<file path="config.mk">
export PLATFORM = ihp-sg13g2
export DESIGN_NAME = apb2axi_issue_sched
export DESIGN_NICKNAME = d
export VERILOG_FILES = /design/src/rtl/apb2axi_pkg.sv /design/src/rtl/apb2axi_credit_cnt.sv /design/src/rtl/apb2axi_issue_sched.sv
export SDC_FILE = /design/constraint.sdc
export NUM_CORES = 1
export LEC_CHECK = 0
export BUFFER_PORTS_ARGS = -buffer_cell sg13g2_buf_2
export CAP_MARGIN = 20
export CELL_PAD_IN_SITES_DETAIL_PLACEMENT = 1
export CELL_PAD_IN_SITES_GLOBAL_PLACEMENT = 2
export CORE_MARGIN = 20
export CORE_UTILIZATION = 28
export CTS_CLUSTER_DIAMETER = 120
export DETAILED_ROUTE_END_ITERATION = 7
export PLACE_DENSITY = 0.92
export SYNTH_ARGS = -nofsm -noshare
export SYNTH_HDL_FRONTEND = slang
export SYNTH_SLANG_ARGS = --single-unit
</file>
<file path="constraint.sdc">
create_clock -name aclk -period 1.3 [get_ports aclk]
set_input_delay 0.065 -clock aclk [delete_from_list [all_inputs] [get_ports aclk]]
set_output_delay 0.065 -clock aclk [all_outputs]
set_load 0.01 [all_outputs]
</file>
<file path="src/rtl/apb2axi_pkg.sv">
`default_nettype none
// ============================================================================
// apb2axi_pkg : shared entry type, outstanding limits and scheduler states
// Rev 1.0
// ============================================================================
package apb2axi_pkg;

   typedef struct packed {
      logic [31:0] addr;
      logic [7:0]  len;
      logic [2:0]  size;
      logic [4:0]  tag;
   } directory_entry_t;

   localparam int REQ_WIDTH      = $bits(directory_entry_t);
   localparam int DEF_MAX_OUT_WR = 4;
   localparam int DEF_MAX_OUT_RD = 4;

   typedef enum logic {
      SCHED_EMPTY = 1'b0,
      SCHED_FULL  = 1'b1
   } sched_state_e;

endpackage
`default_nettype wire

</file>
<file path="src/rtl/apb2axi_credit_cnt.sv">
`default_nettype none
// ============================================================================
// apb2axi_credit_cnt : saturating outstanding-transaction counter, sticky underflow
// Rev 1.0
// ============================================================================
module apb2axi_credit_cnt
   import apb2axi_pkg::*;
#(
   parameter int MAX = DEF_MAX_OUT_WR,
   parameter int CW  = $clog2(MAX + 1)
) (
   input  logic          aclk,
   input  logic          areset,
   input  logic          inc,
   input  logic          dec,
   output logic [CW-1:0] count,
   output logic          at_max,
   output logic          underflow
);

   localparam logic [CW-1:0] C_MAX = CW'(MAX);

   logic [CW-1:0] count_d, count_q;
   logic          underflow_d, underflow_q;

   always_comb begin
      count_d     = count_q;
      underflow_d = underflow_q;
      // A completion with nothing outstanding is a protocol error; never wrap.
      if (dec && (count_q == '0)) begin
         underflow_d = 1'b1;
      end
      if (inc && !dec) begin
         count_d = count_q + CW'(1);
      end else if (dec && !inc && (count_q != '0)) begin
         count_d = count_q - CW'(1);
      end
   end

   always_ff @(posedge aclk) begin
      if (areset) begin
         count_q     <= '0;
         underflow_q <= 1'b0;
      end else begin
         count_q     <= count_d;
         underflow_q <= underflow_d;
      end
   end

   assign count     = count_q;
   assign at_max    = (count_q == C_MAX);
   assign underflow = underflow_q;

endmodule
`default_nettype wire

</file>
<file path="src/rtl/apb2axi_issue_sched.sv">
`default_nettype none
// ============================================================================
// apb2axi_issue_sched : round-robin WR/RD grant into a one-entry issue register
// Rev 1.0
// ============================================================================
module apb2axi_issue_sched
   import apb2axi_pkg::*;
#(
   parameter int ENTRY_W    = REQ_WIDTH,
   parameter int MAX_OUT_WR = DEF_MAX_OUT_WR,
   parameter int MAX_OUT_RD = DEF_MAX_OUT_RD
) (
   input  logic                                aclk,
   input  logic                                areset,
   input  logic                                wr_fifo_valid,
   input  logic [ENTRY_W-1:0]                  wr_fifo_data,
   output logic                                wr_fifo_pop,
   input  logic                                rd_fifo_valid,
   input  logic [ENTRY_W-1:0]                  rd_fifo_data,
   output logic                                rd_fifo_pop,
   input  logic                                hold,
   output logic                                issue_valid,
   input  logic                                issue_ready,
   output logic [ENTRY_W-1:0]                  issue_data,
   output logic                                issue_is_write,
   input  logic                                wr_done,
   input  logic                                rd_done,
   output logic [$clog2(MAX_OUT_WR+1)-1:0]     wr_outstanding,
   output logic [$clog2(MAX_OUT_RD+1)-1:0]     rd_outstanding,
   output logic                                idle,
   output logic                                cnt_err
);

   sched_state_e       state_d, state_q;
   logic               last_wr_d, last_wr_q;
   logic [ENTRY_W-1:0] issue_data_d, issue_data_q;
   logic               issue_is_write_d, issue_is_write_q;

   logic wr_at_max, rd_at_max, wr_uflow, rd_uflow;
   logic wr_elig, rd_elig, slot_free, grant_wr, grant_rd;

   always_comb begin
      state_d          = state_q;
      last_wr_d        = last_wr_q;
      issue_data_d     = issue_data_q;
      issue_is_write_d = issue_is_write_q;

      wr_elig   = wr_fifo_valid && !wr_at_max && !hold;
      rd_elig   = rd_fifo_valid && !rd_at_max && !hold;
      slot_free = (state_q == SCHED_EMPTY) || ((state_q == SCHED_FULL) && issue_ready);
      // On a tie the direction not granted last wins.
      grant_wr  = !areset && slot_free && wr_elig && (!rd_elig || !last_wr_q);
      grant_rd  = !areset && slot_free && rd_elig && (!wr_elig || last_wr_q);

      if (grant_wr || grant_rd) begin
         state_d          = SCHED_FULL;
         issue_data_d     = grant_wr ? wr_fifo_data : rd_fifo_data;
         issue_is_write_d = grant_wr;
         last_wr_d        = grant_wr;
      end else if ((state_q == SCHED_FULL) && issue_ready) begin
         state_d = SCHED_EMPTY;
      end
   end

   always_ff @(posedge aclk) begin
      if (areset) begin
         state_q          <= SCHED_EMPTY;
         last_wr_q        <= 1'b0;
         issue_data_q     <= '0;
         issue_is_write_q <= 1'b0;
      end else begin
         state_q          <= state_d;
         last_wr_q        <= last_wr_d;
         issue_data_q     <= issue_data_d;
         issue_is_write_q <= issue_is_write_d;
      end
   end

   apb2axi_credit_cnt #(.MAX(MAX_OUT_WR)) u_wr_cnt (
      .aclk      (aclk),
      .areset    (areset),
      .inc       (grant_wr),
      .dec       (wr_done),
      .count     (wr_outstanding),
      .at_max    (wr_at_max),
      .underflow (wr_uflow)
   );

   apb2axi_credit_cnt #(.MAX(MAX_OUT_RD)) u_rd_cnt (
      .aclk      (aclk),
      .areset    (areset),
      .inc       (grant_rd),
      .dec       (rd_done),
      .count     (rd_outstanding),
      .at_max    (rd_at_max),
      .underflow (rd_uflow)
   );

   assign wr_fifo_pop    = grant_wr;
   assign rd_fifo_pop    = grant_rd;
   assign issue_valid    = (state_q == SCHED_FULL);
   assign issue_data     = issue_data_q;
   assign issue_is_write = issue_is_write_q;
   assign cnt_err        = wr_uflow || rd_uflow;
   assign idle           = (state_q == SCHED_EMPTY) && (wr_outstanding == '0) && (rd_outstanding == '0);

endmodule
`default_nettype wire
</file>
=== Word level (Yosys, flattened, before mapping) ===
Cells that the tools add are included.

* Input bits: 104
* Register bits after elaboration: 58
* Word-level logic and storage cells: 64
* Output and inout bits: 60

* $add $sub $neg: 4
* Mux-type cells: 7
* Reduce and logical (&&, ||, !) cells: 43
* Bitwise gates (word level): 1
* Equality and inequality tests: 2

{| class="wikitable"
|+ Operator list
! operator !! count
|-
| 48-bit 2-to-1 mux || 1
|-
| 1-bit logical AND || 20
|-
| 3-bit 2-to-1 mux || 4
|-
| 1-bit zero test || 11
|-
| 3-bit by 1-bit adder with 3-bit output, second input constant || 2
|-
| 3-bit == test, second input constant || 2
|-
| 3-bit zero test || 2
|-
| 2-bit nonzero test || 3
|-
| 3-bit nonzero test || 2
|-
| 3-bit by 1-bit subtractor with 3-bit output, second input constant || 2
|-
| 1-bit logical OR || 5
|-
| 1-bit 2-to-1 mux || 2
|-
| 1-bit inverter || 1
|}

=== Logic depth before layout (Yosys ltp) ===
Gate-level depths: netlist of the first run.

* Depth after elaboration: 12
* Depth in mapped cells: 9

=== Hierarchy ===
From an unflattened synthesis of the first run, not the netlist that was laid out.

* Cells, all modules: 363
* Area total of the unflattened synthesis: 5998.4 sq um

{| class="wikitable"
|+ Modules (own cells, without submodules)
! module !! area each (sq um) !! cells an instance !! instances !! sequential area each (sq um)
|-
| apb2axi_issue_sched || 5069.4 || 299 || 1 || 2449.4
|-
| apb2axi_credit_cnt || 464.5 || 32 || 2 || 196.0
|}

=== Worst setup path before layout of the first run ===
Ideal clock, no wire load.

* Path kind: reg2reg
* From: register u_rd_cnt.count_q[0] (netlist: u_rd_cnt.count[0])
* To: register u_rd_cnt.count_q[1] (netlist: u_rd_cnt.count[1])
* Setup time: 124 ps
* Data required time: 1176 ps
* Stages on the path, launching flop included: 10
* Setup slack: 109 ps
* Path buffers: 2
* Data arrival time: 1067 ps
* Cell sequence: dfrbpq_1 -> buf_8 -> nor2_2 -> a21oi_1 -> nand2_1 -> or2_1 -> buf_2 -> inv_1 -> nor3_1 -> or4_1

* Word-level cells in the longest chain between the ends: 10

{| class="wikitable"
|+ RTL lines
! item !! RTL line !! text
|-
| start, declared || apb2axi_credit_cnt.sv:23 || <nowiki>logic [CW-1:0] count_d, count_q;</nowiki>
|-
| start signal, assigned || apb2axi_credit_cnt.sv:45 || <nowiki>count_q <= count_d;</nowiki>
|-
| 3-bit == test * || apb2axi_credit_cnt.sv:51 || <nowiki>assign at_max = (count_q == C_MAX);</nowiki>
|-
| 1-bit zero test * || apb2axi_issue_sched.sv:49 || <nowiki>rd_elig = rd_fifo_valid && !rd_at_max && !hold;</nowiki>
|-
| 1-bit logical AND * (2 in a row) || apb2axi_issue_sched.sv:49 ||
|-
| 1-bit logical AND * (2 in a row) || apb2axi_issue_sched.sv:53 || <nowiki>grant_rd = !areset && slot_free && rd_elig && (!wr_elig || last_wr_q);</nowiki>
|-
| named net rd_fifo_pop || apb2axi_issue_sched.sv:20 || <nowiki>output logic rd_fifo_pop,</nowiki>
|-
| 1-bit zero test || apb2axi_credit_cnt.sv:35 || <nowiki>end else if (dec && !inc && (count_q != '0)) begin</nowiki>
|-
| 1-bit logical AND (2 in a row) || apb2axi_credit_cnt.sv:35 ||
|-
| 2-bit nonzero test (no source line) || -- ||
|}

Mark *: on every way through the listed nets, which the timed path passes. The rest lies on a longest branch. The select of a mux whose other input is x is not followed.
A chain may end at the register's enable or synchronous reset.

=== Final worst setup path of the first run ===
* From: register state_q (netlist: issue_valid)
* To: output port wr_fifo_pop

* Word-level cells in the longest chain between the ends: 5

{| class="wikitable"
|+ RTL lines
! item !! RTL line !! text
|-
| start, declared || apb2axi_issue_sched.sv:34 || <nowiki>sched_state_e state_d, state_q;</nowiki>
|-
| start signal, assigned || apb2axi_issue_sched.sv:72 || <nowiki>state_q <= state_d;</nowiki>
|-
| 1-bit logical AND or 1-bit inverter (tied branches) || apb2axi_issue_sched.sv:50 || <nowiki>slot_free = (state_q == SCHED_EMPTY) || ((state_q == SCHED_FULL) && issue_ready);</nowiki>
|-
| 1-bit logical OR * || apb2axi_issue_sched.sv:50 ||
|-
| 1-bit logical AND * (3 in a row) || apb2axi_issue_sched.sv:52 || <nowiki>grant_wr = !areset && slot_free && wr_elig && (!rd_elig || !last_wr_q);</nowiki>
|-
| end, declared || apb2axi_issue_sched.sv:17 || <nowiki>output logic wr_fifo_pop,</nowiki>
|}

Every way passes the cells marked *; elsewhere a longest branch is shown, timed or not.

==> results.sh, run 1 <==
export IMPL_clockRootBuffer="buf_8"
export IMPL_syn_area_per_cell_um2=15.6
export IMPL_fin_crit_sh=0.944
export IMPL_failed_checks="max-fanout violations"
export IMPL_cts_buffers=17
export IMPL_synth_area_top_cells="dfrbpq_1 52%, a221oi_1 13%, nor2_1 7.9%, nand2_1 7.3%, inv_1 5.4%"
export IMPL_vias_per_cell=5.07
export IMPL_outcome="finished, violations left"
export IMPL_worst_path_most_repeated_cell="buf_2"
export IMPL_cts_path_max_buffers=2
export IMPL_crit_arrival_ps=1160
export IMPL_wire_per_inst_um=29.0
export IMPL_clk_pin_slew_ps=30
export IMPL_reg2reg_slack_ps=90
export IMPL_slew_headroom=0.889
export IMPL_start_util=0.289
export IMPL_critPathMaxStageDelay_ps=200
export IMPL_areaGrowthSynthToFinish_pct=81.3
export IMPL_synth_top_area_frac=0.518
export IMPL_ys_seq_area_frac=0.518
export IMPL_drive_gt1_frac=0.294
export IMPL_required_ps=1240
export IMPL_tightestPinTransition_ps=277
export IMPL_worst_slack_ps=72.2
export IMPL_max_freq_ghz=0.814
export IMPL_finalCriticalPeriod_ps=1230
export IMPL_synth_area_um2=5490
export IMPL_crit_chain="nand2b_1 -> nand2_1 -> nor3_2 -> buf_8 -> buf_2 -> buf_2"
export IMPL_grt_max_degree=17
export IMPL_overflow=0
export IMPL_cp_top_family="simple AND/OR/NAND/NOR gates"
export IMPL_cts_tree="built"
export IMPL_setup_violations=0
export IMPL_synth_top_cells_by_count="60 x nor2_1, 58 x dfrbpq_1, 55 x nand2_1"
export IMPL_syn_inst=352
export IMPL_synth_seq_cells=58
export IMPL_power_density_nw_per_um2=608
export IMPL_drt_initial_drc_count=204
export IMPL_core_region_area_um2=19000
export IMPL_clock_sinks=58
export IMPL_slew_violations=0
export IMPL_grt_pass1_wl_mm=31.3
export IMPL_critPathLaunchType="register"
export IMPL_hpwl_mm=14.3
export IMPL_route_antenna_remaining_nets=0
export IMPL_antenna_diode_count=0
export IMPL_slowest_stage="dfrbpq_1"
export IMPL_antenna_found_initial=0
export IMPL_path_buf_inv=3
export IMPL_vias=3622
export IMPL_route_detailed_drc=0
export IMPL_ir_drop_mv=5.98
export IMPL_rsz0062_at_grt="true"
export IMPL_num_rows=36
export IMPL_holdWs_ps=25.5
export IMPL_cts_htree_levels=4
export IMPL_grt_usage=0.0869
export IMPL_taps=0
export IMPL_final_hold_viol_count=0
export IMPL_drv_fanout=1
export IMPL_cp_end_kind="primary output"
export IMPL_crit_type="register to primary output"
export IMPL_clock_skew_ps=5.11
export IMPL_finalSetupTns_ps=0
export IMPL_holdCritPathClass="input port to register"
export IMPL_routed_wl_mm=20.7
export IMPL_post_route_util=0.524
export IMPL_power_leakage_nw=579
export IMPL_place_inst=592
export IMPL_portBuffers=163
export IMPL_synth_area_leader_cell="dfrbpq_1"
export IMPL_yosysMostFrequentCell="nor2_1"
export IMPL_fp_dieH_um=180
export IMPL_wl_metal3_mm=8.42
export IMPL_final_nets=815
export IMPL_synth_cell_types=29
export IMPL_post_place_ws_ps=68.3
export IMPL_synth_warning_count=1
export IMPL_drv_cap=0
export IMPL_pin_count=164
export IMPL_drt_pass1_iter_count=4
export IMPL_gp_congestion=0.600
export IMPL_fin_cells=715
export IMPL_cp_max_fo=7
export IMPL_synthFlopType="dfrbpq_1"
export IMPL_wl_metal2_mm=12.0
export IMPL_metal4_length_um=315
export IMPL_dieWidth_um=180
export IMPL_die_area_um2=32400
export IMPL_clk_latency_ps=290
export IMPL_grt_pass1_vias=4011
-- final timing paths --
check / from / depth (start not counted) / to
max reg2reg: issue_valid$_SDFFE_PP0P_ / 7 / issue_data[11]$_SDFFE_PP0P_
max: issue_valid$_SDFFE_PP0P_ / 6 / wr_fifo_pop
min: areset / 4 / u_rd_cnt.count[2]$_SDFFE_PP0P_
min reg2reg: u_rd_cnt.underflow$_SDFFE_PP0P_ / 2 / u_rd_cnt.underflow$_SDFFE_PP0P_
-- metal layers --
metal | vias up | part of all wire | GRT usage
Metal5 | - | 0 | 0
Metal4 | 0 | 0.015 | 0.000551
Metal3 | 45 | 0.41 | 0.125
Metal2 | 1674 | 0.58 | 0.236
Metal1 | 1903 | - | -
-- flip-flops by register name, summed over array words and instances (netlist names) --
name / cells
u_rd_cnt.count: 3
issue_is_write: 1
u_rd_cnt.underflow: 1
issue_data: 48
issue_valid: 1
u_wr_cnt.count: 3
u_wr_cnt.underflow: 1
-- cell type report --
type | count | area, um2
flip-flops and latches | 58 | 2840
multi-input cells | 213 | 2090
tie cells | 58 | 421
repair buffers | 308 | 3520
clock buffers | 17 | 749
clock inverters | 6 | 32.7
inverters | 55 | 301
fillers | 1315 | 9050
-- report_power, final --
group | internal, mW | switching [mW]
Combinational | 0.440 | 0.351
Clock | 1.85 | 0.706
Sequential | 2.64 | 0.0637
-- logic make-up after synthesis --
| logic type | after synthesis | synth area share |
|---|---|---|
| xor+xnor | 2 | 0.00529 |
| simple gates | 143 | 0.209 |
| other cells | 1 | 0.00132 |
| buf+inv | 80 | 0.103 |
| flops | 58 | 0.518 |
| mux | 1 | 0.00330 |
| compound gates | 67 | 0.161 |
-- worst register-to-register path, stage by stage (launching register included) --
cell,delay [ps]
dfrbpq_1,210
nand2b_1,120
nand2_1,110
nor3_2,60
buf_2,80
buf_2,130
buf_2,150
a221oi_1,200
-- layout by cell type, fill, tap and decap left out --
cell and n:
buf_2 178, dlygate4sd3_1 98, nor2_1 60, inv_1 60, dfrbpq_1 58, tiehi 58, nand2_1 55, a221oi_1 49
buf_1 25, buf_16 16, a21oi_1 10, nor3_1 6, o21ai_1 5, buf_4 5, nand2b_1 3, or2_1 3
and4_1 3, buf_8 3, a21oi_2 2, nor3_2 2, nor4_1 2, xnor2_1 2, nand3b_1 2, nand3_1 2
nor2_2 1, inv_2 1, a21o_2 1, and2_1 1, nor4_2 1, or3_1 1, mux2_1 1, or4_1 1
-- per-stage QoR --
stage	instance area, um2	power [mW]
5_1_grt	9950	6.24
3_3_place_gp	7520	3.28
2_1_floorplan	5900	2.95
4_1_cts	9890	6.06
3_5_place_dp	7520	3.30
6_report	9950	6.05
-- repair_timing --
item                                   CTS  global route
endpoints found under the hold margin   50             1
hold buffers                            97             1
pin swaps                                1             3
setup buffers                            1             1
setup endpoints to repair                1            40
resized for setup                        2            11
Note: power is estimated with default switching activity, not from simulation.
==> run 2: changes to the inputs <==
--- a/config.mk
+++ b/config.mk
@@ -5,7 +5,7 @@
 export SDC_FILE = /design/constraint.sdc
 export NUM_CORES = 1
 export LEC_CHECK = 0
-export BUFFER_PORTS_ARGS = -buffer_cell sg13g2_buf_2
+export BUFFER_PORTS_ARGS = -buffer_cell sg13g2_buf_4
 export CAP_MARGIN = 20
 export CELL_PAD_IN_SITES_DETAIL_PLACEMENT = 1
 export CELL_PAD_IN_SITES_GLOBAL_PLACEMENT = 2
==> run 2 against run 1 <==
The flow still finishes with violations (max-fanout violations); power grew 3.1%; setup slack worse by 17 ps; first-iteration DRC count decreased by 4.9%; count of clock-buffer cells in the layout stayed put; hold slack better by 20 ps; combinational power increased by 23%; global-route usage up 0.74 points; flip-flop and latch count is the same; clock power barely moved; critical path type is now register to register; largest power group unchanged.
==> results.sh, run 2 (same netlist as run 1, synthesis figures left out) <==
export IMPL_final_nets=818
export IMPL_rsz0062_at_grt="true"
export IMPL_route_detailed_drc=0
export IMPL_pin_count=164
export IMPL_drt_initial_drc_count=194
export IMPL_dieWidth_um=180
export IMPL_cp_end_kind="register"
export IMPL_wire_per_inst_um=31.3
export IMPL_r2r_start="u_rd_cnt.count[1]$_SDFFE_PP0P_"
export IMPL_path_buf_inv=4
export IMPL_start_util=0.289
export IMPL_cp_top_family="simple AND/OR/NAND/NOR gates"
export IMPL_taps=0
export IMPL_r2r_end="issue_data[16]$_SDFFE_PP0P_"
export IMPL_routed_wl_mm=22.5
export IMPL_cts_path_max_buffers=2
export IMPL_overflow=0
export IMPL_holdCritPathClass="input port to register"
export IMPL_clock_skew_ps=2.86
export IMPL_clk_pin_slew_ps=30
export IMPL_power_density_nw_per_um2=571
export IMPL_clockRootBuffer="buf_8"
export IMPL_largest_reg_flops=48
export IMPL_cp_max_fo=8
export IMPL_vias_per_cell=5.35
export IMPL_swShare=0.185
export IMPL_slowest_stage="dfrbpq_1"
export IMPL_critPathLaunchType="register"
export IMPL_antenna_found_initial=0
export IMPL_grt_pass1_vias=4170
export IMPL_antenna_diode_count=0
export IMPL_crit_arrival_ps=1400
export IMPL_grt_pass1_wl_mm=33.5
export IMPL_cts_tree="built"
export IMPL_post_route_util=0.575
export IMPL_fp_dieH_um=180
export IMPL_core_region_area_um2=19000
export IMPL_route_antenna_remaining_nets=0
export IMPL_slew_headroom=0.891
export IMPL_fin_crit_sh=0.958
export IMPL_hold_depth=3
export IMPL_worst_path_most_repeated_cell="buf_8"
export IMPL_seq_power_share=0.435
export IMPL_power_frac_comb=0.156
export IMPL_num_rows=36
export IMPL_drive_gt1_frac=0.297
export IMPL_outcome="finished, violations left"
export IMPL_cts_buffers=17
export IMPL_drt_pass1_iter_count=4
export IMPL_final_cell_mix="165 x buf_4, 98 x dlygate4sd3_1, 59 x nor2_1, 59 x inv_1, 58 x tiehi"
export IMPL_finalCriticalPeriod_ps=1240
export IMPL_reg2reg_slack_ps=60
export IMPL_power_leakage_nw=545
export IMPL_drv_cap=0
export IMPL_grt_max_degree=17
export IMPL_min_from="issue_ready"
export IMPL_required_ps=1460
export IMPL_crit_type="register to register"
export IMPL_hpwl_mm=14.7
export IMPL_areaGrowthSynthToFinish_pct=99.0
export IMPL_portBuffers=163
export IMPL_drv_fanout=1
export IMPL_failed_checks="max-fanout violations"
export IMPL_pwr_share_clk=0.409
export IMPL_critPathMaxStageDelay_ps=190
export IMPL_cts_htree_levels=4
export IMPL_setup_violations=0
export IMPL_holdPathEnd="issue_valid$_SDFFE_PP0P_"
export IMPL_rr_worst_depth=10
export IMPL_switching_power_mw=1.16
export IMPL_ir_drop_mv=17.6
export IMPL_tightestPinTransition_ps=274
export IMPL_crit_chain="nor2_2 -> buf_1 -> a21oi_2 -> nand2_2 -> or2_2 -> buf_8 -> buf_8 -> buf_8 -> nor2_1 -> a221oi_1"
export IMPL_final_common_cell="buf_4"
export IMPL_vias=3843
export IMPL_grt_usage=0.0942
export IMPL_clk_latency_ps=290
export IMPL_final_hold_viol_count=0
export IMPL_clock_sinks=58
export IMPL_fin_cells=718
export IMPL_p_int_mw=5.08
export IMPL_slew_violations=0
export IMPL_die_area_um2=32400
export IMPL_place_inst=588
export IMPL_max_freq_ghz=0.803
export IMPL_gp_congestion=0.610
-- run 2: cell types whose count changed in the layout (fill, tap and decap cells not counted), moves of 2 or more --
cell | before | now
dfrbpq_1 | 58 | 56
buf_1 | 25 | 31
buf_2 | 178 | 10
dfrbpq_2 | 0 | 2
nand2_2 | 0 | 2
nand2_1 | 55 | 53
buf_4 | 5 | 165
buf_8 | 3 | 8
-- run 2: area by class of cell --
type,count,area (um2)
clock buffer,17,749
clock inverter,6,32.7
fill,1255,8080
inverter,55,303
multi-input combinational,213,2100
sequential,58,2840
tie,58,421
timing repair buffer,311,4480
-- run 2: timing repair --
| item | 4_1_cts | 5_1_grt |
|---|---|---|
| setup buffers | 0 | 9 |
| pin swaps | 1 | 6 |
| endpoints found under the setup margin | 2 | 41 |
| endpoints found under the hold margin | 50 | 0 |
| hold buffers | 98 | 0 |
| resized for setup | 5 | 16 |
| gates cloned | 0 | 0 |
-- run 2: routing by layer --
metal | vias to the layer above | wire [um] | part of all wire | track usage
Metal3 | 74 | 8940 | 0.40 | 0.132
Metal1 | 1915 | - | - | -
Metal5 | - | 0 | 0 | 0
Metal2 | 1854 | 12800 | 0.57 | 0.253
Metal4 | 0 | 734 | 0.033 | 0.00798
-- run 2: tightest hold or removal path: stages --
cell and delay [ps]:
buf_4 70, nand2b_1 100, a21oi_1 70
-- run 2: worst max path at each step --
stage                                           to  depth (start not counted)                            from  slack, ps
finish                 issue_data[16]$_SDFFE_PP0P_                         10  u_rd_cnt.count[1]$_SDFFE_PP0P_         60
global route        u_wr_cnt.count[2]$_SDFFE_PP0P_                          6  u_rd_cnt.count[0]$_SDFFE_PP0P_        -20
CTS                                    wr_fifo_pop                          6  u_rd_cnt.count[0]$_SDFFE_PP0P_          5
detailed placement      issue_data[9]$_SDFFE_PP0P_                          7  u_rd_cnt.count[0]$_SDFFE_PP0P_         20
global placement       issue_data[18]$_SDFFE_PP0P_                          7     issue_is_write$_SDFFE_PP0P_         40
floorplan           u_rd_cnt.count[1]$_SDFFE_PP0P_                          9  u_rd_cnt.count[0]$_SDFFE_PP0P_        110
-- run 2: power groups by stage --
stage	Clock, mW	Sequential (mW)	Combinational (mW)
after floorplan	0	2.74	0.208
after global placement	0	2.72	0.719
after detailed placement	0	2.72	0.734
after CTS	2.60	2.70	0.933
after global routing	2.67	2.72	1.04
final	2.55	2.71	0.972
-- run 2: per-stage QoR --
stage	power (mW)	area [um2]	hold WS (ps)	setup WS (ps)	setup TNS (ps)
after floorplan	2.95	5900	175	109	0
after global placement	3.44	8400	240	39.2	0
after detailed placement	3.46	8400	245	21.2	0
after CTS	6.24	10800	22.2	5.47	0
after global routing	6.44	10900	47.9	-25.0	-70.8
final	6.24	10900	45.1	55.1	0
==> run 3: changes to the inputs <==
--- a/config.mk
+++ b/config.mk
@@ -14,6 +14,8 @@
 export CTS_CLUSTER_DIAMETER = 120
 export DETAILED_ROUTE_END_ITERATION = 7
 export PLACE_DENSITY = 0.92
+export SLEW_MARGIN = 20
 export SYNTH_ARGS = -nofsm -noshare
 export SYNTH_HDL_FRONTEND = slang
 export SYNTH_SLANG_ARGS = --single-unit
+export TNS_END_PERCENT = 100
==> constraint.sdc (replaced) <==
create_clock -name aclk -period 1.3 [get_ports aclk]
set_input_delay 0.195 -clock aclk [delete_from_list [all_inputs] [get_ports aclk]]
set_output_delay 0.195 -clock aclk [all_outputs]
set_load 0.01 [all_outputs]
==> run 3 against run 2 <==
The run ends with max-fanout violations, negative setup slack unresolved; flip-flop and latch count unchanged; sequential share of layout area increased by 3.7 points; utilization is 7.0 points lower; clock power about the same; design area fell by 12%; first-iteration DRC count shrank 48%; critical path depth increased by 4; global-route usage is 1.7 points lower; power shrank 3.0%; largest cell class unchanged.
==> results.sh, run 3 (same netlist as run 1, synthesis figures left out) <==
export IMPL_outcome="finished, violations left"
export IMPL_failed_checks="max-fanout violations, negative setup slack"
export IMPL_clock_skew_ps=9.79
export IMPL_grt_max_degree=17
export IMPL_vias=3333
export IMPL_final_common_cell="buf_4"
export IMPL_overflow=0
export IMPL_critPathLaunchType="register"
export IMPL_swShare=0.183
export IMPL_core_region_area_um2=19000
export IMPL_drt_pass1_iter_count=4
export IMPL_antenna_diode_count=0
export IMPL_worst_path_most_repeated_cell="buf_1"
export IMPL_required_ps=1460
export IMPL_clk_latency_ps=290
export IMPL_routed_wl_mm=18.4
export IMPL_worst_slack_ps=-23.0
export IMPL_critPathMaxStageDelay_ps=210
export IMPL_post_route_util=0.504
export IMPL_final_hold_viol_count=0
export IMPL_clockRootBuffer="buf_8"
export IMPL_holdCritPathClass="input port to register"
export IMPL_clock_sinks=58
export IMPL_pin_count=164
export IMPL_rr_worst_depth=14
export IMPL_grt_usage=0.0768
export IMPL_holdPathEnd="issue_data[15]$_SDFFE_PP0P_"
export IMPL_largest_reg_flops=48
export IMPL_crit_type="register to register"
export IMPL_final_nets=742
export IMPL_power_density_nw_per_um2=631
export IMPL_switching_power_mw=1.11
export IMPL_final_cell_mix="169 x buf_4, 59 x inv_1, 58 x nor2_1, 58 x tiehi"
export IMPL_route_detailed_drc=0
export IMPL_drive_gt1_frac=0.357
export IMPL_min_from="wr_fifo_data[15]"
export IMPL_cts_buffers=17
export IMPL_r2r_end="issue_valid$_SDFFE_PP0P_"
export IMPL_power_frac_comb=0.128
export IMPL_cp_end_kind="register"
export IMPL_slew_violations=0
export IMPL_clk_pin_slew_ps=30
export IMPL_place_area_um2=8490
export IMPL_start_util=0.289
export IMPL_antenna_found_initial=0
export IMPL_setup_violations=1
export IMPL_fp_dieH_um=180
export IMPL_power_leakage_nw=609
export IMPL_regArea_um2=2850
export IMPL_ir_drop_mv=8.60
export IMPL_crit_chain="nand2b_2 -> buf_1 -> buf_1 -> buf_1 -> buf_2 -> buf_1 -> buf_1 -> buf_2 -> buf_1 -> buf_1 -> buf_1 -> buf_1 -> buf_2 -> a21oi_2"
export IMPL_finalCriticalPeriod_ps=1320
export IMPL_p_int_mw=4.94
export IMPL_areaGrowthSynthToFinish_pct=74.6
export IMPL_place_inst=598
export IMPL_taps=0
export IMPL_wire_per_inst_um=28.6
export IMPL_slowest_stage="dfrbpq_2"
export IMPL_cp_max_fo=3
export IMPL_portBuffers=163
export IMPL_cts_htree_levels=4
export IMPL_reg2reg_slack_ps=-20
export IMPL_final_area_um2=9590
export IMPL_fillerInstances=1319
export IMPL_dieWidth_um=180
export IMPL_max_freq_ghz=0.756
export IMPL_drt_initial_drc_count=101
export IMPL_seq_power_share=0.447
export IMPL_hpwl_mm=14.7
export IMPL_cts_path_max_buffers=2
export IMPL_vias_per_cell=5.19
export IMPL_num_rows=36
export IMPL_slew_headroom=0.881
export IMPL_drv_cap=0
export IMPL_multi_input_area_um2=2130
export IMPL_pwr_share_clk=0.425
export IMPL_route_antenna_remaining_nets=0
export IMPL_grt_pass1_wl_mm=27.9
export IMPL_fin_cells=642
export IMPL_tightestPinTransition_ps=298
export IMPL_r2r_start="issue_valid$_SDFFE_PP0P_"
export IMPL_grt_pass1_vias=3732
export IMPL_post_place_ws_ps=-52.2
export IMPL_fin_crit_sh=1.02
export IMPL_gp_congestion=0.612
export IMPL_cts_tree="built"
export IMPL_die_area_um2=32400
export IMPL_rsz0062_at_grt="true"
export IMPL_crit_arrival_ps=1480
export IMPL_hold_depth=3
export IMPL_drv_fanout=1
run 3: cell count changes in the layout (fill, tap and decap cells not counted), moves of 2 or more:
cell | before | now
dlygate4sd3_1 | 98 | 0
buf_1 | 31 | 45
buf_4 | 165 | 169
dfrbpq_1 | 56 | 53
dfrbpq_2 | 2 | 5
buf_2 | 10 | 12
buf_8 | 8 | 10
nor3_1 | 7 | 5
nor3_2 | 1 | 3
run 3: routing by layer:
layer	wire length, um	track usage
Metal2	9970	0.190
Metal3	8330	0.125
Metal4	80	0
Metal5	0	0
run 3: worst max path at each step:
stage | cells after the start | endpoint | from
after floorplan | 9 | u_rd_cnt.count[1]$_SDFFE_PP0P_ | u_rd_cnt.count[0]$_SDFFE_PP0P_
after global placement | 8 | u_rd_cnt.count[0]$_SDFFE_PP0P_ | hold
after detailed placement | 9 | issue_data[9]$_SDFFE_PP0P_ | hold
after CTS | 7 | wr_fifo_pop | u_wr_cnt.count[0]$_SDFFE_PP0P_
after global routing | 14 | issue_valid$_SDFFE_PP0P_ | issue_valid$_SDFFE_PP0P_
final | 14 | issue_valid$_SDFFE_PP0P_ | issue_valid$_SDFFE_PP0P_
run 3: power by group through the flow:
| stage | registers (mW) | clock network [mW] | logic (mW) |
|---|---|---|---|
| 3_5_place_dp | 2.72 | 0 | 0.742 |
| 4_1_cts | 2.71 | 2.62 | 0.764 |
| 2_1_floorplan | 2.74 | 0 | 0.208 |
| 6_report | 2.71 | 2.57 | 0.774 |
| 5_1_grt | 2.72 | 2.69 | 0.839 |
| 3_3_place_gp | 2.72 | 0 | 0.727 |
run 3: critical path: cells and delay by family, from the launching register on:
kind                   cells  cell delay, ps
AO/OA/AOI/OAI              1              60
flip-flops                 1             210
buffers and inverters     12             840
AND/OR/NAND/NOR            1              70
run 3: layout make-up:
type	count	share of cell area
clock buffers	17	0.0782
clock inverters	6	0.00341
repair buffers	235	0.323
tie cells	58	0.0439
multi-input cells	213	0.222
inverters	55	0.0320
flip-flops and latches	58	0.297
run 3: repair_timing:
action | in CTS | in global routing
setup endpoints to repair | 3 | 47
gates resized for setup | 12 | 27
pin swaps | 5 | 7
setup buffers | 19 | 3
hold buffers | 0 | 0
run 3: metrics by stage:
stage,hold slack [ps],power (mW),TNS [ps]
6_report,75.6,6.05,-23.0
5_1_grt,55.4,6.26,-76.4
3_5_place_dp,279,3.47,-491
3_3_place_gp,275,3.45,0
2_1_floorplan,260,2.95,0
4_1_cts,59.3,6.09,0
